Note: the PDK is modified. The flow below ran on ASAP7 with modified .lib files, in which the cells' delays, pin capacitances and power were randomly rescaled. The results are therefore not those of the original ASAP7. The other PDK files (.lef, .gds, wire RC) are unchanged.

## src/rtl/button_event_scheduler.sv

```systemverilog
// Debounced push-buttons -> round-robin arbitrated press/release event FIFO (valid/ready out).
// Event valid one clk after btn_state toggles; a full FIFO holds edges in pending bits until overwritten.
// BTN_AUTOREPEAT_EN adds periodic press events while a button stays held.
module button_event_scheduler #(
    parameter int NUM_BTN      = 4,
    parameter int TICK_DIV     = 50000,
    parameter int STABLE_TICKS = 8,
    parameter int FIFO_DEPTH   = 4,
    parameter int REPEAT_TICKS = 64
) (
    input  logic               clk,
    input  logic               rst_n,
    input  logic [NUM_BTN-1:0] btn_raw,
    output logic [NUM_BTN-1:0] btn_state,
    output logic               evt_valid,
    input  logic               evt_ready,
    output logic [2:0]         evt_id,
    output logic               evt_down,
    output logic               overflow,
    input  logic               clear_ovf
);
    localparam int PW = $clog2(TICK_DIV);
    localparam int AW = $clog2(FIFO_DEPTH);
    localparam int IW = $clog2(NUM_BTN);

    logic [PW-1:0]      pre_q;
    logic               tick;
    logic [NUM_BTN-1:0] s1_q, s2_q;
    logic [NUM_BTN-1:0] state_q, state_d;
    logic [7:0]         dcnt_q [NUM_BTN];
    logic [7:0]         dcnt_d [NUM_BTN];
    logic [NUM_BTN-1:0] evt_set, evt_type, rep_set, set_v, typ_v;
    logic [NUM_BTN-1:0] pend_q, pend_d, ptype_q, ptype_d;
    logic               ovf_q, ovf_d, ovf_set;
    logic [IW-1:0]      rr_q, rr_d, grant_idx;
    logic               found, push, pop, full;
    logic [3:0]         mem_q [FIFO_DEPTH];
    logic [AW-1:0]      wr_q, rd_q;
    logic [AW:0]        fcnt_q, fcnt_d;
    int                 j;

    assign tick = (pre_q == PW'(TICK_DIV - 1));

    always_comb begin
        state_d  = state_q;
        evt_set  = '0;
        evt_type = '0;
        for (int i = 0; i < NUM_BTN; i++) begin
            dcnt_d[i] = dcnt_q[i];
            if (tick) begin
                if (s2_q[i] == state_q[i]) begin
                    dcnt_d[i] = '0;
                end else if (dcnt_q[i] == 8'(STABLE_TICKS - 1)) begin
                    dcnt_d[i]   = '0;
                    state_d[i]  = ~state_q[i];
                    evt_set[i]  = 1'b1;
                    evt_type[i] = ~state_q[i];
                end else begin
                    dcnt_d[i] = dcnt_q[i] + 8'd1;
                end
            end
        end
    end

`ifdef BTN_AUTOREPEAT_EN
    localparam int RW = $clog2(REPEAT_TICKS);
    logic [RW-1:0] rep_q [NUM_BTN];
    logic [RW-1:0] rep_d [NUM_BTN];

    // A press toggle restarts the interval; the toggle itself is the first press event.
    always_comb begin
        rep_set = '0;
        for (int i = 0; i < NUM_BTN; i++) begin
            rep_d[i] = rep_q[i];
            if (tick) begin
                if (state_q[i] && !evt_set[i]) begin
                    if (rep_q[i] == RW'(REPEAT_TICKS - 1)) begin
                        rep_d[i]   = '0;
                        rep_set[i] = 1'b1;
                    end else begin
                        rep_d[i] = rep_q[i] + RW'(1);
                    end
                end else begin
                    rep_d[i] = '0;
                end
            end
        end
    end

    always_ff @(posedge clk or negedge rst_n) begin
        if (!rst_n) begin
            for (int i = 0; i < NUM_BTN; i++) rep_q[i] <= '0;
        end else begin
            for (int i = 0; i < NUM_BTN; i++) rep_q[i] <= rep_d[i];
        end
    end
`else
    assign rep_set = '0;
`endif

    assign set_v = evt_set | rep_set;
    assign typ_v = (evt_set & evt_type) | rep_set;

    assign full = (fcnt_q == (AW+1)'(FIFO_DEPTH));
    assign pop  = evt_valid & evt_ready;

    always_comb begin
        found     = 1'b0;
        grant_idx = '0;
        j         = 0;
        for (int k = 0; k < NUM_BTN; k++) begin
            j = int'(rr_q) + k;
            if (j >= NUM_BTN) j = j - NUM_BTN;
            if (!found && pend_q[IW'(j)]) begin
                found     = 1'b1;
                grant_idx = IW'(j);
            end
        end
        push = found & (~full | pop);
        rr_d = rr_q;
        if (push) rr_d = (grant_idx == IW'(NUM_BTN - 1)) ? '0 : grant_idx + IW'(1);
    end

    // A new edge only loses data if an older one is still pending after this cycle's grant.
    always_comb begin
        pend_d  = pend_q;
        ptype_d = ptype_q;
        ovf_set = 1'b0;
        if (push) pend_d[grant_idx] = 1'b0;
        for (int i = 0; i < NUM_BTN; i++) begin
            if (set_v[i]) begin
                if (pend_d[i]) ovf_set = 1'b1;
                pend_d[i]  = 1'b1;
                ptype_d[i] = typ_v[i];
            end
        end
        ovf_d = ovf_set | (ovf_q & ~clear_ovf);
    end

    always_comb begin
        fcnt_d = fcnt_q;
        case ({push, pop})
            2'b10:   fcnt_d = fcnt_q + (AW+1)'(1);
            2'b01:   fcnt_d = fcnt_q - (AW+1)'(1);
            default: fcnt_d = fcnt_q;
        endcase
    end

    always_ff @(posedge clk or negedge rst_n) begin
        if (!rst_n) begin
            pre_q   <= '0;
            s1_q    <= '0;
            s2_q    <= '0;
            state_q <= '0;
            pend_q  <= '0;
            ptype_q <= '0;
            ovf_q   <= 1'b0;
            rr_q    <= '0;
            wr_q    <= '0;
            rd_q    <= '0;
            fcnt_q  <= '0;
            for (int i = 0; i < NUM_BTN; i++) dcnt_q[i] <= '0;
            for (int i = 0; i < FIFO_DEPTH; i++) mem_q[i] <= '0;
        end else begin
            pre_q   <= tick ? '0 : pre_q + PW'(1);
            s1_q    <= ~btn_raw;
            s2_q    <= s1_q;
            state_q <= state_d;
            pend_q  <= pend_d;
            ptype_q <= ptype_d;
            ovf_q   <= ovf_d;
            rr_q    <= rr_d;
            fcnt_q  <= fcnt_d;
            for (int i = 0; i < NUM_BTN; i++) dcnt_q[i] <= dcnt_d[i];
            if (push) begin
                mem_q[wr_q] <= {3'(grant_idx), ptype_q[grant_idx]};
                wr_q        <= wr_q + AW'(1);
            end
            if (pop) rd_q <= rd_q + AW'(1);
        end
    end

    assign btn_state = state_q;
    assign overflow  = ovf_q;
    assign evt_valid = (fcnt_q != '0);
    assign evt_id    = mem_q[rd_q][3:1];
    assign evt_down  = mem_q[rd_q][0];
endmodule
```

## config.mk

```make
export PLATFORM = asap7
export DESIGN_NAME = button_event_scheduler
export DESIGN_NICKNAME = d
export VERILOG_FILES = /design/src/rtl/button_event_scheduler.sv
export SDC_FILE = /design/constraint.sdc
export NUM_CORES = 1
export LEC_CHECK = 0
export BC_NLDM_LIB_FILES = /design/modified/asap7sc7p5t_AO_RVT_FF_nldm_211120.lib /design/modified/asap7sc7p5t_INVBUF_RVT_FF_nldm_220122.lib /design/modified/asap7sc7p5t_OA_RVT_FF_nldm_211120.lib /design/modified/asap7sc7p5t_SIMPLE_RVT_FF_nldm_211120.lib /design/modified/asap7sc7p5t_SEQ_RVT_FF_nldm_220123.lib
export BUFFER_PORTS_ARGS = -buffer_cell BUFx2_ASAP7_75t_R
export CAP_MARGIN = 0
export CELL_PAD_IN_SITES_DETAIL_PLACEMENT = 0
export CELL_PAD_IN_SITES_GLOBAL_PLACEMENT = 1
export CORE_ASPECT_RATIO = 1.1
export CORE_MARGIN = 1
export CORE_UTILIZATION = 46
export CORNER = BC
export DETAILED_ROUTE_END_ITERATION = 6
export PLACE_DENSITY_LB_ADDON = 0.1
export SETUP_SLACK_MARGIN = 20.0
export SYNTH_ARGS = -nofsm -noshare
export SYNTH_HDL_FRONTEND = slang
export SYNTH_SLANG_ARGS = --single-unit
```

## constraint.sdc

```tcl
# times in ps, capacitances in fF
create_clock -name clk -period 320 [get_ports clk]
set_clock_uncertainty 20 [all_clocks]
set_input_delay 32 -clock clk [delete_from_list [all_inputs] [get_ports clk]]
set_output_delay 32 -clock clk [all_outputs]
set_load 0.5 [all_outputs]
```

## asap7_excerpts/config.mk

```make
# From asap7/config.mk (excerpt)
# A value set with ?= is a default, which the design's own settings replace.
export DONT_USE_CELLS          = *x1p*_ASAP7* *xp*_ASAP7*
export DONT_USE_CELLS          += SDF* ICG*
export IO_PLACER_H             ?= M4
export IO_PLACER_V             ?= M5
export PLACE_DENSITY ?= 0.60
export MIN_ROUTING_LAYER       ?= M2
export MIN_CLK_ROUTING_LAYER   ?= M4
export MAX_ROUTING_LAYER       ?= M7
```

## asap7_excerpts/tech.lef

```lef
# From asap7/lef/asap7_tech_1x_201209.lef (excerpt)
LAYER M1
  TYPE ROUTING ;
  DIRECTION VERTICAL ;
  PITCH 0.036 ;
  WIDTH 0.018 ;
END M1
LAYER M2
  TYPE ROUTING ;
  DIRECTION HORIZONTAL ;
  WIDTH 0.018 ;
  PITCH 0.045 0.036 ;
END M2
LAYER M3
  TYPE ROUTING ;
  DIRECTION VERTICAL ;
  PITCH 0.036 ;
  WIDTH 0.018 ;
END M3
LAYER M4
  TYPE ROUTING ;
  DIRECTION HORIZONTAL ;
  PITCH 0.048 ;
  WIDTH 0.024 ;
END M4
LAYER M5
  TYPE ROUTING ;
  DIRECTION VERTICAL ;
  PITCH 0.048 ;
  WIDTH 0.024 ;
END M5
LAYER M6
  TYPE ROUTING ;
  DIRECTION HORIZONTAL ;
  PITCH 0.064 ;
  WIDTH 0.032 ;
END M6
LAYER M7
  TYPE ROUTING ;
  DIRECTION VERTICAL ;
  PITCH 0.064 ;
  WIDTH 0.032 ;
  TYPE ROUTING ;
  DIRECTION VERTICAL ;
END M7
# From asap7/lef/asap7sc7p5t_28_R_1x_220121a.lef (excerpt)
SITE asap7sc7p5t
  CLASS CORE ;
  SIZE 0.054 BY 0.270 ;
END asap7sc7p5t
```

## asap7_excerpts/setRC.tcl

```tcl
# From asap7/setRC.tcl (excerpt)
# kohm/um and fF/um, for estimates until the routed wires are extracted.
set_layer_rc -layer M2 -resistance 4.62311E-02 -capacitance 1.84542E-01
set_layer_rc -layer M3 -resistance 3.63251E-02 -capacitance 1.53955E-01
set_layer_rc -layer M4 -resistance 2.03083E-02 -capacitance 1.89434E-01
set_layer_rc -layer M5 -resistance 1.93005E-02 -capacitance 1.71593E-01
set_layer_rc -layer M6 -resistance 1.18619E-02 -capacitance 1.76146E-01
set_layer_rc -layer M7 -resistance 1.25311E-02 -capacitance 1.47030E-01
set_wire_rc -signal -resistance 3.23151E-02 -capacitance 1.73323E-01
set_wire_rc -clock -resistance 5.13971E-02 -capacitance 1.44549E-01
```

## asap7_excerpts/modified/cells.lib

```liberty
/* modified .lib (not the original values) */
/* Excerpt of the modified library that the flow read. It holds, for a selection of cell families,
   the type with the most instances after synthesis of run 1. Some cells of the worst setup path
   after synthesis of run 1 are included. Some of that path's arcs have their delay table, with only
   the index points near the path's slews and loads. Of an arc's conditions, only those that set its
   delay on the path are kept. Further tables are examples, with their first few index points only.
   All files have the units and conditions of the first. Other cells, attributes and tables are
   omitted. */
/* /design/modified/asap7sc7p5t_AO_RVT_FF_nldm_211120.lib (modified) */
library (asap7sc7p5t_AO_RVT_FF_nldm_211120) {
  delay_model : table_lookup;
  capacitive_load_unit (1,ff);
  leakage_power_unit : "1pW";
  time_unit : "1ps";
  voltage_unit : "1V";
  input_threshold_pct_fall : 50;
  input_threshold_pct_rise : 50;
  nom_voltage : 0.77;
  output_threshold_pct_fall : 50;
  output_threshold_pct_rise : 50;
  slew_lower_threshold_pct_fall : 10;
  slew_lower_threshold_pct_rise : 10;
  slew_upper_threshold_pct_fall : 90;
  slew_upper_threshold_pct_rise : 90;
  lu_table_template (delay_template_7x7_x1) {
    variable_1 : input_net_transition;
    variable_2 : total_output_net_capacitance;
  }
  power_lut_template (power_template_7x7_x1) {
    variable_1 : input_transition_time;
    variable_2 : total_output_net_capacitance;
  }
  cell (AO21x1_ASAP7_75t_R) {
    area : 0.08748;
    leakage_power () {
      value : 63.1516;
    }
    pin (Y) {
      direction : output;
      function : "(A1 * A2) + (B)";
      timing () {
        related_pin : "A1";
        timing_sense : positive_unate;
        timing_type : combinational;
        cell_rise (delay_template_7x7_x1) {
          index_1 ("5, 10");
          index_2 ("0.72, 1.44");
          values ( \
            "10.2136, 12.0977", \
            "10.9408, 12.8281" \
          );
        }
      }
      internal_power () {
        related_pin : "B";
        when : "(!A1 * !A2)";
        rise_power (power_template_7x7_x1) {
          index_1 ("5, 10, 20");
          index_2 ("0.72, 1.44");
          values ( \
            "0.100896, 0.105643", \
            "0.0960514, 0.0999572", \
            "0.0932148, 0.0967553" \
          );
        }
      }
    }
    pin (A1) {
      direction : input;
      capacitance : 0.465006;
    }
    pin (A2) {
      direction : input;
      capacitance : 0.47563;
    }
    pin (B) {
      direction : input;
      capacitance : 0.475847;
    }
  }
}
/* /design/modified/asap7sc7p5t_INVBUF_RVT_FF_nldm_220122.lib (modified) */
library (asap7sc7p5t_INVBUF_RVT_FF_nldm_211120) {
  lu_table_template (delay_template_7x7_x1) {
    variable_1 : input_net_transition;
    variable_2 : total_output_net_capacitance;
  }
  cell (BUFx2_ASAP7_75t_R) {
    area : 0.0729;
    leakage_power () {
      value : 65.2339;
    }
    pin (Y) {
      direction : output;
      function : "A";
    }
    pin (A) {
      direction : input;
      capacitance : 0.623205;
    }
  }
  cell (BUFx6f_ASAP7_75t_R) {
    area : 0.1458;
    pin (Y) {
      direction : output;
      function : "A";
      timing () {
        related_pin : "A";
        timing_sense : positive_unate;
        timing_type : combinational;
        cell_fall (delay_template_7x7_x1) {
          index_1 ("10, 20, 40, 80");
          index_2 ("2.88, 5.76");
          values ( \
            "12.8305, 14.3847", \
            "15.783, 17.3613", \
            "20.0205, 21.6864", \
            "25.9644, 27.776" \
          );
        }
      }
    }
    pin (A) {
      direction : input;
      capacitance : 1.43981;
    }
  }
  cell (INVx1_ASAP7_75t_R) {
    area : 0.04374;
    leakage_power () {
      value : 25.4406;
    }
    pin (Y) {
      direction : output;
      function : "!A";
      timing () {
        related_pin : "A";
        timing_sense : negative_unate;
        timing_type : combinational;
        cell_rise (delay_template_7x7_x1) {
          index_1 ("5, 10");
          index_2 ("0.72, 1.44, 2.88");
          values ( \
            "5.61139, 7.74504, 11.9231", \
            "7.20825, 9.56193, 13.7211" \
          );
        }
      }
    }
    pin (A) {
      direction : input;
      capacitance : 0.704227;
    }
  }
}
/* /design/modified/asap7sc7p5t_OA_RVT_FF_nldm_211120.lib (modified) */
library (asap7sc7p5t_OA_RVT_FF_nldm_211120) {
  lu_table_template (delay_template_7x7_x1) {
    variable_1 : input_net_transition;
    variable_2 : total_output_net_capacitance;
  }
  cell (OA21x2_ASAP7_75t_R) {
    area : 0.10206;
    leakage_power () {
      value : 71.0358;
    }
    pin (Y) {
      direction : output;
      function : "(A1 * B) + (A2 * B)";
      timing () {
        related_pin : "B";
        timing_sense : positive_unate;
        timing_type : combinational;
        when : "(A1 * !A2)";
        cell_rise (delay_template_7x7_x1) {
          index_1 ("5, 10");
          index_2 ("1.44, 2.88");
          values ( \
            "13.6253, 15.7681", \
            "14.3965, 16.5379" \
          );
        }
      }
    }
    pin (A1) {
      direction : input;
      capacitance : 0.531787;
    }
    pin (A2) {
      direction : input;
      capacitance : 0.557701;
    }
    pin (B) {
      direction : input;
      capacitance : 0.547236;
    }
  }
}
/* /design/modified/asap7sc7p5t_SIMPLE_RVT_FF_nldm_211120.lib (modified) */
library (asap7sc7p5t_SIMPLE_RVT_FF_nldm_250407) {
  lu_table_template (delay_template_7x7) {
    variable_1 : input_net_transition;
    variable_2 : total_output_net_capacitance;
  }
  power_lut_template (power_template_7x7) {
    variable_1 : input_transition_time;
    variable_2 : total_output_net_capacitance;
  }
  cell (AND3x1_ASAP7_75t_R) {
    area : 0.08748;
    cell_leakage_power : 38.0446;
    leakage_power () {
      value : 38.0446;
    }
    pin (Y) {
      direction : output;
      function : "(A * B * C)";
      timing () {
        related_pin : "A";
        timing_sense : positive_unate;
        timing_type : combinational;
        cell_rise (delay_template_7x7) {
          index_1 ("5, 10");
          index_2 ("0.72, 1.44");
          values ( \
            "19.0809, 22.1821", \
            "20.6021, 23.686" \
          );
        }
      }
    }
    pin (A) {
      direction : input;
      capacitance : 0.646789;
    }
    pin (B) {
      direction : input;
      capacitance : 0.606323;
    }
    pin (C) {
      direction : input;
      capacitance : 0.638963;
    }
  }
  cell (NAND2x1_ASAP7_75t_R) {
    area : 0.08748;
    cell_leakage_power : 70.8321;
    leakage_power () {
      value : 70.8321;
    }
    pin (Y) {
      direction : output;
      function : "(!A) + (!B)";
      timing () {
        related_pin : "A";
        timing_sense : negative_unate;
        timing_type : combinational;
        cell_rise (delay_template_7x7) {
          index_1 ("5, 10");
          index_2 ("0.72, 1.44, 2.88");
          values ( \
            "7.59984, 9.56206, 13.3763", \
            "9.2061, 11.18, 15.0203" \
          );
        }
      }
    }
    pin (A) {
      direction : input;
      capacitance : 0.841604;
    }
    pin (B) {
      direction : input;
      capacitance : 0.842829;
    }
  }
  cell (NOR2x1_ASAP7_75t_R) {
    area : 0.08748;
    cell_leakage_power : 28.8999;
    leakage_power () {
      value : 28.8999;
    }
    pin (Y) {
      direction : output;
      function : "(!A * !B)";
      timing () {
        related_pin : "A";
        timing_sense : negative_unate;
        timing_type : combinational;
        cell_rise (delay_template_7x7) {
          index_1 ("5, 10, 20");
          index_2 ("0.72, 1.44");
          values ( \
            "6.86443, 8.7756", \
            "8.09743, 10.0696", \
            "9.68593, 12.0373" \
          );
        }
      }
    }
    pin (A) {
      direction : input;
      capacitance : 0.99139;
    }
    pin (B) {
      direction : input;
      capacitance : 1.00481;
    }
  }
  cell (OR3x1_ASAP7_75t_R) {
    area : 0.08748;
    cell_leakage_power : 66.9822;
    leakage_power () {
      value : 66.9822;
    }
    pin (Y) {
      direction : output;
      function : "(A) + (B) + (C)";
      timing () {
        related_pin : "A";
        timing_sense : positive_unate;
        timing_type : combinational;
        cell_fall (delay_template_7x7) {
          index_1 ("20, 40");
          index_2 ("1.44, 2.88");
          values ( \
            "36.7012, 43.0483", \
            "43.467, 49.9776" \
          );
        }
      }
    }
    pin (A) {
      direction : input;
      capacitance : 0.490271;
    }
    pin (B) {
      direction : input;
      capacitance : 0.45989;
    }
    pin (C) {
      direction : input;
      capacitance : 0.484701;
    }
  }
  cell (OR4x1_ASAP7_75t_R) {
    area : 0.10206;
    pin (Y) {
      direction : output;
      function : "(A) + (B) + (C) + (D)";
      timing () {
        related_pin : "C";
        timing_sense : positive_unate;
        timing_type : combinational;
        cell_fall (delay_template_7x7) {
          index_1 ("5, 10");
          index_2 ("1.44, 2.88, 5.76");
          values ( \
            "41.5612, 48.5707, 60.3721", \
            "42.8725, 49.89, 61.694" \
          );
        }
      }
    }
    pin (A) {
      direction : input;
      capacitance : 0.492698;
    }
    pin (B) {
      direction : input;
      capacitance : 0.460234;
    }
    pin (C) {
      direction : input;
      capacitance : 0.459251;
    }
    pin (D) {
      direction : input;
      capacitance : 0.472832;
    }
  }
  cell (TIEHIx1_ASAP7_75t_R) {
    area : 0.04374;
    cell_leakage_power : 0.484314;
    leakage_power () {
      value : 0.484314;
    }
    pin (H) {
      direction : output;
      function : "1";
    }
  }
  cell (XOR2x2_ASAP7_75t_R) {
    area : 0.16038;
    cell_leakage_power : 159.297;
    leakage_power () {
      value : 159.297;
    }
    pin (Y) {
      direction : output;
      function : "(A * !B) + (!A * B)";
      timing () {
        related_pin : "B";
        timing_sense : non_unate;
        timing_type : combinational;
        cell_rise (delay_template_7x7) {
          index_1 ("10, 20, 40, 80");
          index_2 ("1.44, 2.88");
          values ( \
            "28.6931, 31.6601", \
            "32.0381, 35.0025", \
            "37.0426, 39.9939", \
            "44.3379, 47.2931" \
          );
        }
      }
      internal_power () {
        related_pin : "B";
        rise_power (power_template_7x7) {
          index_1 ("5, 10");
          index_2 ("1.44, 2.88, 5.76");
          values ( \
            "1.35208, 1.3662, 1.3895", \
            "1.33928, 1.35625, 1.37469" \
          );
        }
      }
    }
    pin (A) {
      direction : input;
      capacitance : 1.06553;
    }
    pin (B) {
      direction : input;
      capacitance : 1.15746;
    }
  }
}
/* /design/modified/asap7sc7p5t_SEQ_RVT_FF_nldm_220123.lib (modified) */
library (asap7sc7p5t_SEQ_RVT_FF_nldm_220123) {
  lu_table_template (delay_template_7x7) {
    variable_1 : input_net_transition;
    variable_2 : total_output_net_capacitance;
  }
  power_lut_template (passive_power_template_7x1) {
    variable_1 : input_transition_time;
  }
  cell (DFFASRHQNx1_ASAP7_75t_R) {
    area : 0.37908;
    leakage_power () {
      value : 171.604;
    }
    pin (QN) {
      direction : output;
      function : "IQN";
      timing () {
        related_pin : "CLK";
        timing_sense : non_unate;
        timing_type : rising_edge;
        cell_fall (delay_template_7x7) {
          index_1 ("5, 10");
          index_2 ("2.88, 5.76");
          values ( \
            "69.1998, 83.4571", \
            "71.4759, 85.7289" \
          );
        }
      }
    }
    pin (CLK) {
      direction : input;
      capacitance : 0.437742;
      internal_power () {
        when : "(!D * !RESETN * !SETN * !QN)";
        rise_power (passive_power_template_7x1) {
          index_1 ("5, 10");
          values ( \
            "0.230805, 0.227465" \
          );
        }
      }
    }
    pin (D) {
      direction : input;
      capacitance : 0.542383;
    }
    pin (RESETN) {
      direction : input;
      capacitance : 0.698531;
    }
    pin (SETN) {
      direction : input;
      capacitance : 1.01308;
    }
    ff (IQN,IQNN) {
      clear : "!SETN";
      clocked_on : "CLK";
      next_state : "!D";
      preset : "!RESETN";
    }
  }
}
```

(results with the modified .lib)
---- Yosys cells after proc, flatten, opt, wreduce, memory -nomap -nowiden ----
Cells that the tools add are included.
cells by class
  add/subtract/negate cells ............... 17
  multipliers ............................. 0
  div/mod/pow operators ................... 0
  order comparisons ....................... 13
  equal/unequal tests ..................... 13
  shift operators ......................... 0
  multiplexer cells ....................... 82
  bitwise gates (word level) .............. 21
  reductions and logical operators ........ 14
operator list
  operator                                                                      count
  8-bit 2-to-1 mux                                                              8
  1-bit 2-to-1 mux                                                              50
  8-bit by 1-bit adder with 8-bit output, second input constant                 4
  8-bit by 3-bit == test with 1-bit output, second input constant               4
  2-bit 2-to-1 mux                                                              9
  16-bit by 1-bit adder with 16-bit output, second input constant               1
  16-bit bitwise mux                                                            1
  16-bit == test, second input constant                                         1
  2-bit by 4-bit less-than comparator with 1-bit output, second input constant  4
  16-bit 2-to-1 mux                                                             1
  4-bit 2-to-1 mux                                                              4
  3-bit greater-or-equal comparator, second input constant                      5
  3-bit AND reduction                                                           4
  1-bit binary-select mux with 2-bit select                                     5
  1-bit inverter                                                                10
  4-bit bitwise AND                                                             2
  4-bit binary-select mux with 2-bit select                                     1
  4-bit demux with 2-bit select                                                 1
  4-bit inverter                                                                2
  2-bit by 1-bit subtractor with 2-bit output, second input constant            4
  2-bit by 1-bit adder with 2-bit output, second input constant                 3
  2-bit by 2-bit adder with 3-bit output, second input constant                 2
  2-bit inverter with 3-bit output                                              2
  3-bit one-hot mux with 2 select lines                                         1
  18 further kinds                                                              31
word-level totals
  register bits ........................... 94
  bits in latches ......................... 0
  bits in writable memories ............... 0
  memory bits (read-only) ................. 0
  input port bits ......................... 8
  output and inout port bits .............. 10
  memories kept ........................... 0

---- Depth between registers and ports, before layout ----
Gate-level depths: netlist of run 1.
  depth in word-level cells ............... 31
  gate-level depth with buffers ........... 8
  mapped depth without buffers ............ 6

---- Worst setup path before layout of run 1 ----
OpenSTA, ideal clock, no wires.
  path type ............................... register -> register
  from .................................... reg pre_q[0]
  to ...................................... reg dcnt_q[15] in the netlist's numbering
  library setup time ...................... 21.5 ps
  data arrival time ....................... 327.4 ps
  required time ........................... 278.5 ps
  slack ................................... -48.9 ps
  stages on the path, launching flop included .. 8
  period minus slack after synthesis ...... 368.9 ps
  path through ............................ DFFASRHQNx1 -> OR4x2 -> OR3x1 -> OR3x2 -> BUFx6f -> OR4x1 -> XOR2x2 -> OA21x2
on the way
  word-level cells in the longest chain between the ends .. 1
ends and longest elaborated chain
  what                    line  RTL
  from (decl)             26    logic [PW-1:0] pre_q;
  from (signal assigned)  165   pre_q <= tick ? '0 : pre_q + PW'(1);
  16-bit == test          42    assign tick = (pre_q == PW'(TICK_DIV - 1));
  to (decl)               30    logic [7:0] dcnt_q [NUM_BTN];
No other way between the ends.
A chain may end at the register's enable or synchronous reset.

---- Worst setup path after layout of run 1 ----
Ends and elaborated chain as after synthesis.

---- Use of the excerpt's cells after synthesis of run 1 ----
cells by type
  cell              count  area (µm²)
  DFFASRHQNx1       90     34.117
  INVx1             47     2.056
  AO21x1            37     3.237
  NAND2x1           28     2.449
  OA21x2            26     2.654
  OR3x1             25     2.187
  NOR2x1            24     2.100
  AND3x1            22     1.925
  XOR2x2            17     2.726
  BUFx2             17     1.239
  OR4x1             13     1.327
  BUFx6f            2      0.292
  TIEHIx1           1      0.044
  other types (21)  93     10.658
  total             442    67.010

---- Worst setup path after synthesis of run 1, arc by arc ----
OpenSTA, ideal clock, no wires.
launch
  path type ............................... register -> register
  launch clock arrival .................... 0.0 ps
arc by arc
  cell         arc      edge in and out  slew at the input (ps)  fanout  load capacitance (fF)  cell delay (ps)
  DFFASRHQNx1  CLK->QN  rise->fall       0.0                     5       3.64                   70.7
  OR4x2        A->Y     fall->fall       45.1                    5       3.27                   63.0
  OR3x1        A->Y     fall->fall       25.9                    2       1.79                   40.3
  OR3x2        A->Y     fall->fall       21.0                    8       4.58                   48.8
  BUFx6f       A->Y     fall->fall       27.1                    10      5.04                   18.5
  OR4x1        C->Y     fall->fall       8.0                     2       1.52                   42.7
  XOR2x2       B->Y     fall->rise       21.8                    1       0.55                   30.7
  OA21x2       B->Y     rise->rise       7.5                     1       0.54                   12.7
end of the path
  data arrival time ....................... 327.4 ps
  required time ........................... 278.5 ps
  slack ................................... -48.9 ps

(results with the modified .lib)
==> results by group, run 1 <==
Routing
  – DR WL M4: 61 um
  – Vias: 4550
  – Vias per cell: 6.33
  – Drt drc: 0
  – Top routing layer in use: M5
  – Antenna-violating nets left: 0
  – M2 WL: 462 um
  – WL final: 1160 um
  – TritonRoute pass-1 iters: 2
  – Initial DRC Count: 93
  – Routed length per instance: between 1.5 and 2 um
  – M3 WL: 610 um

Setup path
  – Cells on worst reg2reg path: 7
  – Critical path required time: 329 ps
  – Crit path cell chain: OR4x2 > OR3x1 > OR3x2 > BUFx3 > OR4x1 > XOR2x2 > OA21x2
  – R2r setup slk: -31 ps
  – RR Endpoint: dcnt_q[15]
  – CP startpoint kind: flop
  – CP max stage cell: DFFASRHQNx1
  – WP data arrival: 360 ps
  – Critical path's largest stage delay: between 60 and 70 ps
  – R2r startpoint: pre_q[0]
  – Crit end category: flop
  – WS Path Type: reg2reg
  – Crit-path max FO: 6
  – Cell family with most CP delay: simple AND/OR/NAND/NOR gates
  – Total buffers and inverters traversed by the critical path: 1

Timing
  – RSZ-0062 raised after global routing: true
  – Final Cycle Share: 1.10
  – Fin. max-slew vios: 0
  – Highest Clock Rate: 2.85 GHz
  – Worst-Margin Slew: about 140 ps
  – Final setup vio count: 21
  – Setup TNS: -445 ps
  – Final-report hold violation count: 0
  – Relative slew margins: 0.571
  – Final min period: between 300 and 400 ps
  – Final WS setup: -30.9 ps

Die
  – Die Ht: ~15 um
  – Starting density of the core: 0.471
  – # IOs: 18
  – CORE AREA: roughly 140 um^2
  – DIE AREA: 198 um^2
  – Cell Rows: 46
  – Die Span X: 13.5 um

GRT
  – Total GRT Usage: 0.0758
  – Number of global-route vias before repair: around 4200
  – GRT Residual Overflow: 0
  – Largest net degree at the start of global routing: 49
  – First-pass GRT wire length: approximately 1900 um

Power
  – Pwr/cell area: approximately 7600 nW/um^2
  – Peak VDD IR: 0.00293 V
  – Leak: between 30 and 40 nW
  – Final Power: 0.000635 W

Place
  – RePlAce Congestion: 0.508
  – Pre-CTS WS: -30.7 ps
  – IO buf count: 16
  – DP Area: 76.9 um^2
  – DP Wirelength: around 800 um
  – Placed cells: 659

Synthesis
  – Compound-Gate Fraction of Synth Area: 0.173
  – Yosys reg bits: 90
  – Adder-cell share of the synthesized area: 0
  – XOR/XNOR Fraction of Synth Area: 0.0574
  – Mean cell area of the mapped netlist: 0.152 um^2
  – Sequential share of the synthesized area: 0.509
  – Yosys cell types: 34
  – YS warnings: 1
  – Post-Syn Area: 67.0 um^2
  – Largest family of logic cells by synthesized area: simple AND/OR/NAND/NOR gates
  – Syn Inst Count: 442
  – Simple-gate share of the synthesized area: 0.204

Finish
  – Non-Filler Instances: 719
  – Total Nets Final: 630
  – Fill cells: 783
  – Post-route cell area: roughly 84 um^2
  – Synthesis-to-finish area growth: 25.4%
  – Register Area: roughly 34 um^2
  – Antenna cells: 0
  – Area of the multi-input gates: between 20 and 30 um^2
  – Layout cell share with drive strength beyond 1: 0.327

Min path
  – Worst min path class: in2async

Job
  – Max-Cap Viols: 0

CTS
  – Clk sink count: 90
  – Clock transition at path regs: a little under 20 ps
  – Clock tree buffer depth: 2
  – TritonCTS Buffers: 9
  – CTS H-Tree Depth: 3
  – CTS Root Cell: BUFx4
  – CTS tree: built
  – Skew-Pair Late Insertion Delay: about 47 ps

Status
  – Status: finished with violations
  – Failing checks: setup timing
-- worst max-delay path by stage --
stage          cells past startpoint  slack [ps]  startpoint          to
2_1_floorplan                      7         -48    pre_q[0]  dcnt_q[15]
3_3_place_gp                       7         -25    pre_q[2]  dcnt_q[29]
3_5_place_dp                       7         -31    pre_q[2]  dcnt_q[21]
4_1_cts                            7         -28    pre_q[3]  dcnt_q[15]
5_1_grt                            7         -36    pre_q[2]  dcnt_q[15]
6_report                           7         -31    pre_q[0]  dcnt_q[15]
-- flip-flops by register name, indices dropped and copies added, names as in the netlist --
register / count
rr_q: 2
s1_q: 4
dcnt_q: 32
pend_q: 4
s2_q: 4
pre_q: 16
overflow: 1
rd_q: 2
ptype_q: 4
fcnt_q: 3
wr_q: 2
btn_state: 4
mem_q: 12
-- Yosys cell counts, drive strengths merged --
cell       count  area [um^2]
AO221          2        0.292
OR4           14         1.44
AOI221         1        0.204
AND3          22         1.92
AND5           2        0.233
TIEHI          1       0.0437
XOR2          17         2.73
AOI21          8        0.933
OA211         10         1.17
OAI21         18         2.10
DFFASRHQN     90         34.1
XNOR2          7         1.12
AND4           7        0.714
OR5            2        0.233
NOR3           1        0.160
AND2          16         1.46
AO21          37         3.24
OR3           26         2.29
OA21          26         2.65
NAND2         28         2.45
TIELO          1       0.0437
AO22           2        0.262
INV           47         2.06
BUF           20         1.62
OR2            6        0.525
AO32           4        0.467
NOR2          25         2.25
AOI22          2        0.292
-- cells in the final DEF (no fill, tap or decap), types with 2 or more instances in the layout --
master / instances
XOR2x2: 17
AND3x1: 21
NAND2x1: 27
BUFx3: 48
INVx3: 2
AOI21x1: 8
AO22x1: 2
OAI21x1: 18
OR3x1: 25
OA21x2: 26
OR2x2: 5
BUFx4: 9
BUFx6f: 13
TIEHIx1: 90
AO221x1: 2
INVx4: 2
BUFx24: 2
AND2x2: 13
AO32x1: 4
INVx1: 47
AOI22x1: 2
AND4x1: 7
OA211x2: 10
BUFx2: 38
OR4x1: 13
AO21x1: 37
XNOR2x2: 7
OR5x1: 2
DFFASRHQNx1: 90
NOR2x1: 24
AND2x4: 3
-- cells by family (layout without fill, tap and decap cells) --
| kind of cell | Yosys count | after routing |
|---|---|---|
| other | 2 | 91 |
| buffers and inverters | 67 | 163 |
| DFF | 90 | 90 |
| xor gates and xnor gates | 24 | 24 |
| AOI/OAI and AO/OA | 110 | 110 |
| and+or+nand+nor | 149 | 149 |
-- metrics by stage --
stage                     hold WS, ps  utilization
final                           0.357        0.591
after global routing            0.870        0.591
after CTS                       0.371        0.575
after detailed placement         12.1        0.541
after global placement           12.0        0.541
after floorplan                 -13.0            -
-- timing repair --
| action | in CTS | in global routing |
|---|---|---|
| hold buffers | 21 | 1 |
| setup endpoints to repair | 28 | 36 |
| resized for setup | 6 | 22 |
| pin swaps | 22 | 17 |
| setup buffers | 8 | 14 |
| endpoints found under the hold margin | 55 | 1 |
| cloned | 0 | 0 |
-- where the power goes --
part	leakage [nW]	switching (W)	internal (W)
Clock	1.45	0.000144	0.000159
Sequential	8.57	0.0000236	0.000193
Combinational	27.9	0.0000468	0.0000676
Total	38.0	0.000214	0.000420
-- routing by layer --
layer / global-route usage / vias up
M1: - / 1769
M2: 0.169 / 2621
M3: 0.159 / 139
M4: 0.0163 / 21
M5: 0.0260 / 0
M6: 0 / 0
M7: 0 / -
-- worst reg2reg max path, stage delays in order (launching register included) --
cell	delay, ps
DFFASRHQNx1	66
OR4x2	52
OR3x1	38
OR3x2	47
BUFx3	21
OR4x1	46
XOR2x2	30
OA21x2	13
-- layout make-up --
class                      instances  share of cell area
timing repair buffer             100               0.109
tie                               91              0.0474
sequential                        90               0.406
clock buffer                      12              0.0227
tap                               92              0.0319
multi-input combinational        283               0.355
clock inverter                     4             0.00382
inverter                          47              0.0245
(Power assumes the default switching activity.)
==> run 2, diff against run 1 <==
--- a/config.mk
+++ b/config.mk
@@ -16,7 +16,7 @@
 export CORNER = BC
 export DETAILED_ROUTE_END_ITERATION = 6
 export PLACE_DENSITY_LB_ADDON = 0.1
-export SETUP_SLACK_MARGIN = 20.0
+export SETUP_SLACK_MARGIN = 30.0
 export SYNTH_ARGS = -nofsm -noshare
 export SYNTH_HDL_FRONTEND = slang
 export SYNTH_SLANG_ARGS = --single-unit
(results with the modified .lib)
==> run 2 against run 1 <==
Against the previous run: via count grew 0.95%; fmax shrank 2.8%; combinational power is essentially flat; die area is the same; cell count grew 0.83%; the run ends with hold timing, setup timing unresolved; sequential share of layout area shrank 0.40 points; non-clock buffer count grew 6; power shrank 14%; worst hold slack lost 2.4 ps.
==> results by group, run 2 (synthesized netlist as in run 1, its figures left out) <==
Timing
  – Fin. max-slew vios: 0 (unchanged)
  – Final Cycle Share: 1.13 (+0.0311)
  – Worst hold margin: -2.01 ps (-2.37 ps)
  – Final setup vio count: 33 (+57%)
  – Setup TNS: -664 ps (-219 ps)
  – Worst-Margin Slew: 123 ps (-13.9 ps)
  – Final-report hold violation count: 3 (+3)
  – RSZ-0062 raised after global routing: true
  – Relative slew margins: 0.614 (+0.0433)
  – Highest Clock Rate: 2.77 GHz (-2.8%)
  – Final min period: 361 ps (+9.96 ps)
  – Final WS setup: -40.9 ps (-9.96 ps)

Finish
  – Biggest regs: dcnt_q (32), pre_q (16), mem_q (12)
  – Total Nets Final: 636 (+0.95%)
  – Non-Filler Instances: 725 (+0.83%)
  – Layout cell share with drive strength beyond 1: 0.335 (+0.00796)
  – Largest Register: dcnt_q
  – Max FFs per register: 32 (unchanged)
  – Highest-count cells in the layout ignoring fill and taps: DFFASRHQNx1 (90), TIEHIx1 (90), INVx1 (47)
  – Antenna cells: 0 (unchanged)
  – Synthesis-to-finish area growth: 26.6%
  – Core Util, Final: 0.597 (+0.00595)

Die
  – Die Span X: 13.5 um (unchanged)
  – Starting density of the core: 0.471 (unchanged)
  – DIE AREA: 198 um^2 (unchanged)
  – Die Ht: 14.7 um (unchanged)
  – # IOs: 18 (unchanged)
  – Cell Rows: 46 (unchanged)
  – CORE AREA: 142 um^2 (unchanged)

Place
  – DP Wirelength: 797 um (-0.52%)
  – RePlAce Congestion: 0.537 (+5.8%)
  – Placed cells: 656 (-0.46%)
  – IO buf count: 16 (unchanged)
  – Pre-CTS WS: -50.2 ps (-19.4 ps)

Routing
  – Vias: 4593 (+0.95%)
  – Routed length per instance: 1.60 um (-0.74%)
  – Drt drc: 0 (unchanged)
  – Initial DRC Count: 87 (-6.5%)
  – TritonRoute pass-1 iters: 4 (+2)
  – Antenna-violating nets left: 0 (unchanged)
  – Vias per cell: 6.34 (+0.11%)
  – WL final: 1160 um (about the same)

CTS
  – Clock tree buffer depth: 2 (unchanged)
  – CTS Root Cell: BUFx4
  – CTS H-Tree Depth: 3 (unchanged)
  – Clock transition at path regs: 17 ps (-2 ps)
  – Skew-Pair Late Insertion Delay: 46 ps (about the same)
  – TritonCTS Buffers: 9 (unchanged)
  – CTS tree: built
  – Clk sink count: 90 (unchanged)

Status
  – Status: finished with violations
  – Failing checks: hold timing, setup timing

Setup path
  – Crit path cell chain: OR4x2 > OR3x1 > OR3x2 > BUFx6f > BUFx6f > OR4x1 > XOR2x2 > OA21x2
  – Critical path's most frequent cell: BUFx6f
  – CP max stage cell: DFFASRHQNx1
  – Crit end category: flop
  – Crit-path max FO: 6 (unchanged)
  – WP data arrival: 368 ps (+8 ps)
  – CP startpoint kind: flop
  – Critical path required time: 327 ps (-2 ps)
  – WS Path Type: reg2reg
  – Critical path's largest stage delay: 69 ps (+3 ps)

GRT
  – Largest net degree at the start of global routing: 55 (+12%)
  – First-pass GRT wire length: 1910 um (-0.73%)
  – GRT Residual Overflow: 0 (unchanged)
  – Number of global-route vias before repair: 4234 (+0.24%)
  – Total GRT Usage: 0.0749 (-0.000977)

Min path
  – Worst min path class: in2async

Power
  – Sw frac: 0.372 (+0.0336)
  – Seq pwr share: 0.395 (+0.054)
  – Internal power: 0.000345 W (-18%)
  – Pwr/cell area: 6470 nW/um^2 (-14%)
  – Switch Pwr: 0.000204 W (-4.9%)
  – Clock share of power: 0.398 (-0.080)
  – Peak VDD IR: 0.00201 V (-31%)
  – Leak: 39.9 nW (+5.0%)
  – Combinational fraction of design power: 0.207 (+0.027)

Job
  – Max-Cap Viols: 0 (unchanged)
[run 2: changes by cell type in the layout (fill, tap and decap cells not counted), sizes merged]
cell | before | now
BUF | 112 | 117
INV | 51 | 52
[run 2: worst paths after layout]
kind | end | cells past startpoint | slack, ps | startpoint
max reg2reg | dcnt_q[7] | 8 | -41 | pre_q[2]
min | mem_q[14] | 5 | -2 | rst_n
max in group asynchronous | pre_q[8] | 5 | 236 | rst_n
max | dcnt_q[7] | 8 | -41 | pre_q[2]
min in group clk | rd_q[0] | 4 | 2 | evt_ready
min reg2reg | s2_q[0] | 1 | 26 | s1_q[0]
[run 2: power by group through the flow]
| stage | logic, W | clock network (W) | registers (W) |
|---|---|---|---|
| 6_report | 0.000114 | 0.000218 | 0.000217 |
| 2_1_floorplan | 0.0000878 | 0 | 0.000213 |
| 3_3_place_gp | 0.000108 | 0 | 0.000222 |
| 3_5_place_dp | 0.000108 | 0 | 0.000223 |
| 4_1_cts | 0.000114 | 0.000221 | 0.000217 |
| 5_1_grt | 0.000121 | 0.000235 | 0.000218 |
[run 2: worst max-delay path: cells and delay by family (launching register included)]
| kind | cells | cell delay (ps) |
|---|---|---|
| flip-flops | 1 | 69 |
| AO/OA/AOI/OAI | 1 | 13 |
| XOR/XNOR | 1 | 31 |
| AND/OR/NAND/NOR | 4 | 178 |
| buffers and inverters | 2 | 29 |
[run 2: timing repair]
| action | CTS | global route |
|---|---|---|
| pin swaps | 23 | 29 |
| hold buffers | 21 | 0 |
| hold endpoints to repair | 43 | 0 |
| setup endpoints to repair | 45 | 53 |
| cloned | 2 | 0 |
| resized for setup | 26 | 27 |
| setup buffers | 13 | 17 |
[run 2: stage by stage]
stage | total power (W) | cell area, um^2 | hold slack (ps)
4_1_cts | 0.000553 | 82.1 | 0.643
5_1_grt | 0.000574 | 84.9 | -2.08
3_5_place_dp | 0.000331 | 76.7 | 12.2
2_1_floorplan | 0.000301 | 71.3 | -13.0
3_3_place_gp | 0.000330 | 76.7 | 11.9
6_report | 0.000549 | 84.9 | -2.01
[run 2: routing by layer]
layer | up-vias | track usage | wire length [um]
M4 | 21 | 0.0157 | 56
M2 | 2629 | 0.164 | 457
M3 | 162 | 0.160 | 620
M6 | 0 | 0 | 0
M7 | - | 0 | 0
M1 | 1781 | - | -
M5 | 0 | 0.0254 | 25
[run 2: layout make-up]
class / instances / area [um^2]
fillers: 776 / 57.3
flip-flops and latches: 90 / 34.1
multi-input cells: 283 / 30.1
repair buffers: 106 / 10.5
tie cells: 91 / 3.98
well taps: 92 / 2.68
inverters: 47 / 2.06
clock buffers: 11 / 1.11
clock inverters: 5 / 0.350
==> run 3, diff against run 2 <==
--- a/config.mk
+++ b/config.mk
@@ -5,6 +5,7 @@
 export SDC_FILE = /design/constraint.sdc
 export NUM_CORES = 1
 export LEC_CHECK = 0
+export ABC_AREA = 1
 export BC_NLDM_LIB_FILES = /design/modified/asap7sc7p5t_AO_RVT_FF_nldm_211120.lib /design/modified/asap7sc7p5t_INVBUF_RVT_FF_nldm_220122.lib /design/modified/asap7sc7p5t_OA_RVT_FF_nldm_211120.lib /design/modified/asap7sc7p5t_SIMPLE_RVT_FF_nldm_211120.lib /design/modified/asap7sc7p5t_SEQ_RVT_FF_nldm_220123.lib
 export BUFFER_PORTS_ARGS = -buffer_cell BUFx2_ASAP7_75t_R
 export CAP_MARGIN = 0
@@ -15,8 +16,9 @@
 export CORE_UTILIZATION = 46
 export CORNER = BC
 export DETAILED_ROUTE_END_ITERATION = 6
-export PLACE_DENSITY_LB_ADDON = 0.1
+export PLACE_DENSITY = 0.77
 export SETUP_SLACK_MARGIN = 30.0
+export SKIP_CTS_REPAIR_TIMING = 1
 export SYNTH_ARGS = -nofsm -noshare
 export SYNTH_HDL_FRONTEND = slang
 export SYNTH_SLANG_ARGS = --single-unit
(results with the modified .lib)
==> run 3 against run 2 <==
Against the previous run: the run now ends clean; fmax increased by 29%; highest routed layer unchanged; cell count up 8.0%; critical path depth is 4 higher; routed wire length rose by 7.5%.
==> results by group, run 3 <==
Synthesis
  – Post-Syn Area: 77.8 um^2 (+16%)
  – Cell taking the most area after synthesis: DFFASRHQNx1
  – Top cells by count, synth: DFFASRHQNx1 (90), INVx1 (69), NOR2x1 (65)
  – Syn Inst Count: 540 (+22%)
  – Top-area cell type share of the netlist area: 0.439 (-0.0704)
  – Fraction of synthesis flops using an asynchronous set or reset pin: 1.00 (unchanged)
  – Synth area leaders: DFFASRHQNx1 (44%), NOR2x1 (7.3%), NAND2x1 (6.6%), AO21x1 (5.1%), XOR2x2 (3.9%)
  – Yosys cell types: 38 (+12%)
  – YS warnings: 1 (unchanged)
  – Sequential share of the synthesized area: 0.439 (-0.0704)
  – Mean cell area of the mapped netlist: 0.144 um^2 (-5.0%)
  – Yosys reg bits: 90 (unchanged)
  – Post-synth top flop: DFFASRHQNx1
  – Top-count cell post-synth: DFFASRHQNx1

GRT
  – Total GRT Usage: 0.0701 (-0.00480)
  – Largest net degree at the start of global routing: 91 (+65%)
  – GR Util M4: 0.0157 (+0.0000606)
  – M2 usage: 0.155 (-0.00852)
  – First-pass GRT wire length: 2080 um (+8.6%)
  – GRT Residual Overflow: 0 (unchanged)
  – M3 global-route usage: 0.150 (-0.0101)
  – Number of global-route vias before repair: 4511 (+6.5%)
  – Gr busiest metal: M2

CTS
  – CTS tree: built
  – Clock transition at path regs: 18 ps (about the same)
  – TritonCTS Buffers: 9 (unchanged)
  – Clk sink count: 90 (unchanged)
  – CTS H-Tree Depth: 3 (unchanged)
  – Skew-Pair Late Insertion Delay: 47 ps (about the same)
  – Clock tree buffer depth: 2 (unchanged)
  – CTS Root Cell: BUFx4

Die
  – Die Span X: 14.4 um (+6.6%)
  – Die Ht: 15.6 um (+6.7%)
  – Starting density of the core: 0.466 (-0.00544)
  – Cell Rows: 50 (+8.7%)
  – DIE AREA: 225 um^2 (+14%)
  – # IOs: 18 (unchanged)
  – CORE AREA: 167 um^2 (+17%)

Routing
  – Initial DRC Count: 86 (-1.1%)
  – Drt drc: 0 (unchanged)
  – Antenna-violating nets left: 0 (unchanged)
  – Vias per cell: 6.13 (-3.2%)
  – Routed length per instance: 1.59 um (-0.46%)
  – TritonRoute pass-1 iters: 3 (-1)
  – WL final: 1250 um (+7.5%)
  – Vias: 4801 (+4.5%)

Finish
  – Register Area: 34.1 um^2 (unchanged)
  – Max FFs per register: 32 (unchanged)
  – Antenna cells: 0 (unchanged)
  – Layout cell share with drive strength beyond 1: 0.247 (-0.0875)
  – Fill cells: 891 (+15%)
  – Biggest regs: dcnt_q (32), pre_q (16), mem_q (12)
  – Synthesis-to-finish area growth: 14.1%
  – Core Util, Final: 0.531 (-0.0654)
  – Area of the multi-input gates: 38.7 um^2 (+28%)
  – Largest Register: dcnt_q
  – Highest-count cells in the layout ignoring fill and taps: DFFASRHQNx1 (90), TIEHIx1 (90), INVx1 (69)
  – Total Nets Final: 686 (+7.9%)

Timing
  – Fin. max-slew vios: 0 (unchanged)
  – Worst-Margin Slew: 115 ps (-8.27 ps)
  – Final setup vio count: 0 (-100%)
  – Final Cycle Share: 0.871 (-0.257)
  – RSZ-0062 raised after global routing: false
  – Highest Clock Rate: 3.59 GHz (+29%)
  – Final-report hold violation count: 0 (-3)
  – Setup TNS: 0 ps (+664 ps)
  – Relative slew margins: 0.640 (+0.0258)
  – Final min period: 279 ps (-82.2 ps)

Job
  – Max-Cap Viols: 0 (unchanged)

Setup path
  – Crit end category: flop
  – CP startpoint kind: flop
  – WP data arrival: 287 ps (-81 ps)
  – CP max stage cell: DFFASRHQNx1
  – Crit path cell chain: BUFx5 > NAND2x1 > OAI21x1 > INVx3 > NAND2x2 > NAND2x2 > NOR3x1 > AOI21x1 > INVx2 > AOI21x1 > AOI22x1 > NAND2x2
  – Crit-path max FO: 14 (+8)
  – Total buffers and inverters traversed by the critical path: 3 (+1)
  – Critical path's largest stage delay: 60 ps (-9 ps)
  – Cell family with most CP delay: compound AO/OA/AOI/OAI gates
  – Critical path's most frequent cell: NAND2x2
  – WS Path Type: reg2reg
  – Critical path required time: 328 ps (about the same)

Place
  – DP Wirelength: 887 um (+11%)
  – RePlAce Congestion: 0.573 (+6.7%)
  – IO buf count: 16 (unchanged)

Power
  – Peak VDD IR: 0.00482 V (+140%)
  – Pwr/cell area: 14300 nW/um^2 (+120%)
  – Leak: 35.6 nW (-11%)

Min path
  – Worst min path class: in2reg

Status
  – Status: finished clean
run 3: metal layers:
layer  part of all wire  wire length, um  up-vias
M3                 0.53              665      140
M7                    0                0        -
M4                0.047               58       22
M5                0.019               24        0
M2                 0.40              499     2726
M1                    -                -     1913
M6                    0                0        0
run 3: power by group:
part	internal (W)	leakage [nW]	switching [W]
Sequential	0.000265	8.61	0.0000549
Combinational	0.000284	26.3	0.000448
Clock	0.0000782	0.744	0.000136
Total	0.000627	35.6	0.000639
run 3: final timing paths:
check | start | to | cells after the start | slack, ps
setup reg to reg | rr_q[0] | overflow | 12 | 41
hold / removal | clear_ovf | overflow | 6 | 2
hold reg to reg | s1_q[0] | s2_q[0] | 1 | 25
max in group asynchronous | rst_n | s1_q[0] | 7 | 206
setup / recovery | rr_q[0] | overflow | 12 | 41
min in group asynchronous | rst_n | dcnt_q[20] | 6 | 9
run 3: worst register-to-register path, stage delays in order (launching register included):
cell and delay [ps]:
DFFASRHQNx1 60, BUFx5 28, NAND2x1 19, OAI21x1 17, INVx3 11, NAND2x2 9
NAND2x2 11, NOR3x1 13, AOI21x1 21, INVx2 19, AOI21x1 12, AOI22x1 11
NAND2x2 9
run 3: final cells by class:
type                            instances  share of cell area
Tie cell                               91              0.0449
Timing Repair Buffer                   51              0.0449
Multi-Input combinational cell        358               0.436
Clock buffer                           11              0.0120
Tap cell                              100              0.0329
Inverter                               77              0.0411
Sequential cell                        90               0.385
Clock inverter                          5             0.00378
run 3: metrics by stage:
step                      setup WS [ps]  instance area, um^2  cells  hold slack (ps)  power (W)
after floorplan                    42.2                 81.7    629            -13.0   0.000985
after global placement             36.7                 85.0    738             12.0    0.00104
after detailed placement           33.9                 85.0    738             12.2    0.00105
after CTS                          29.8                 86.4    754            -42.9    0.00127
after global routing               31.0                 88.7    783             1.22    0.00133
final                              41.3                 88.7    783             1.61    0.00127
run 3: cells by family after synthesis:
| family | Yosys count | share of synthesized area |
|---|---|---|
| buffers and inverters | 91 | 0.0649 |
| AOI/OAI and AO/OA | 119 | 0.163 |
| xor gates and xnor gates | 31 | 0.0643 |
| and+or+nand+nor | 207 | 0.268 |
| other | 2 | 0.00112 |
| DFF | 90 | 0.439 |
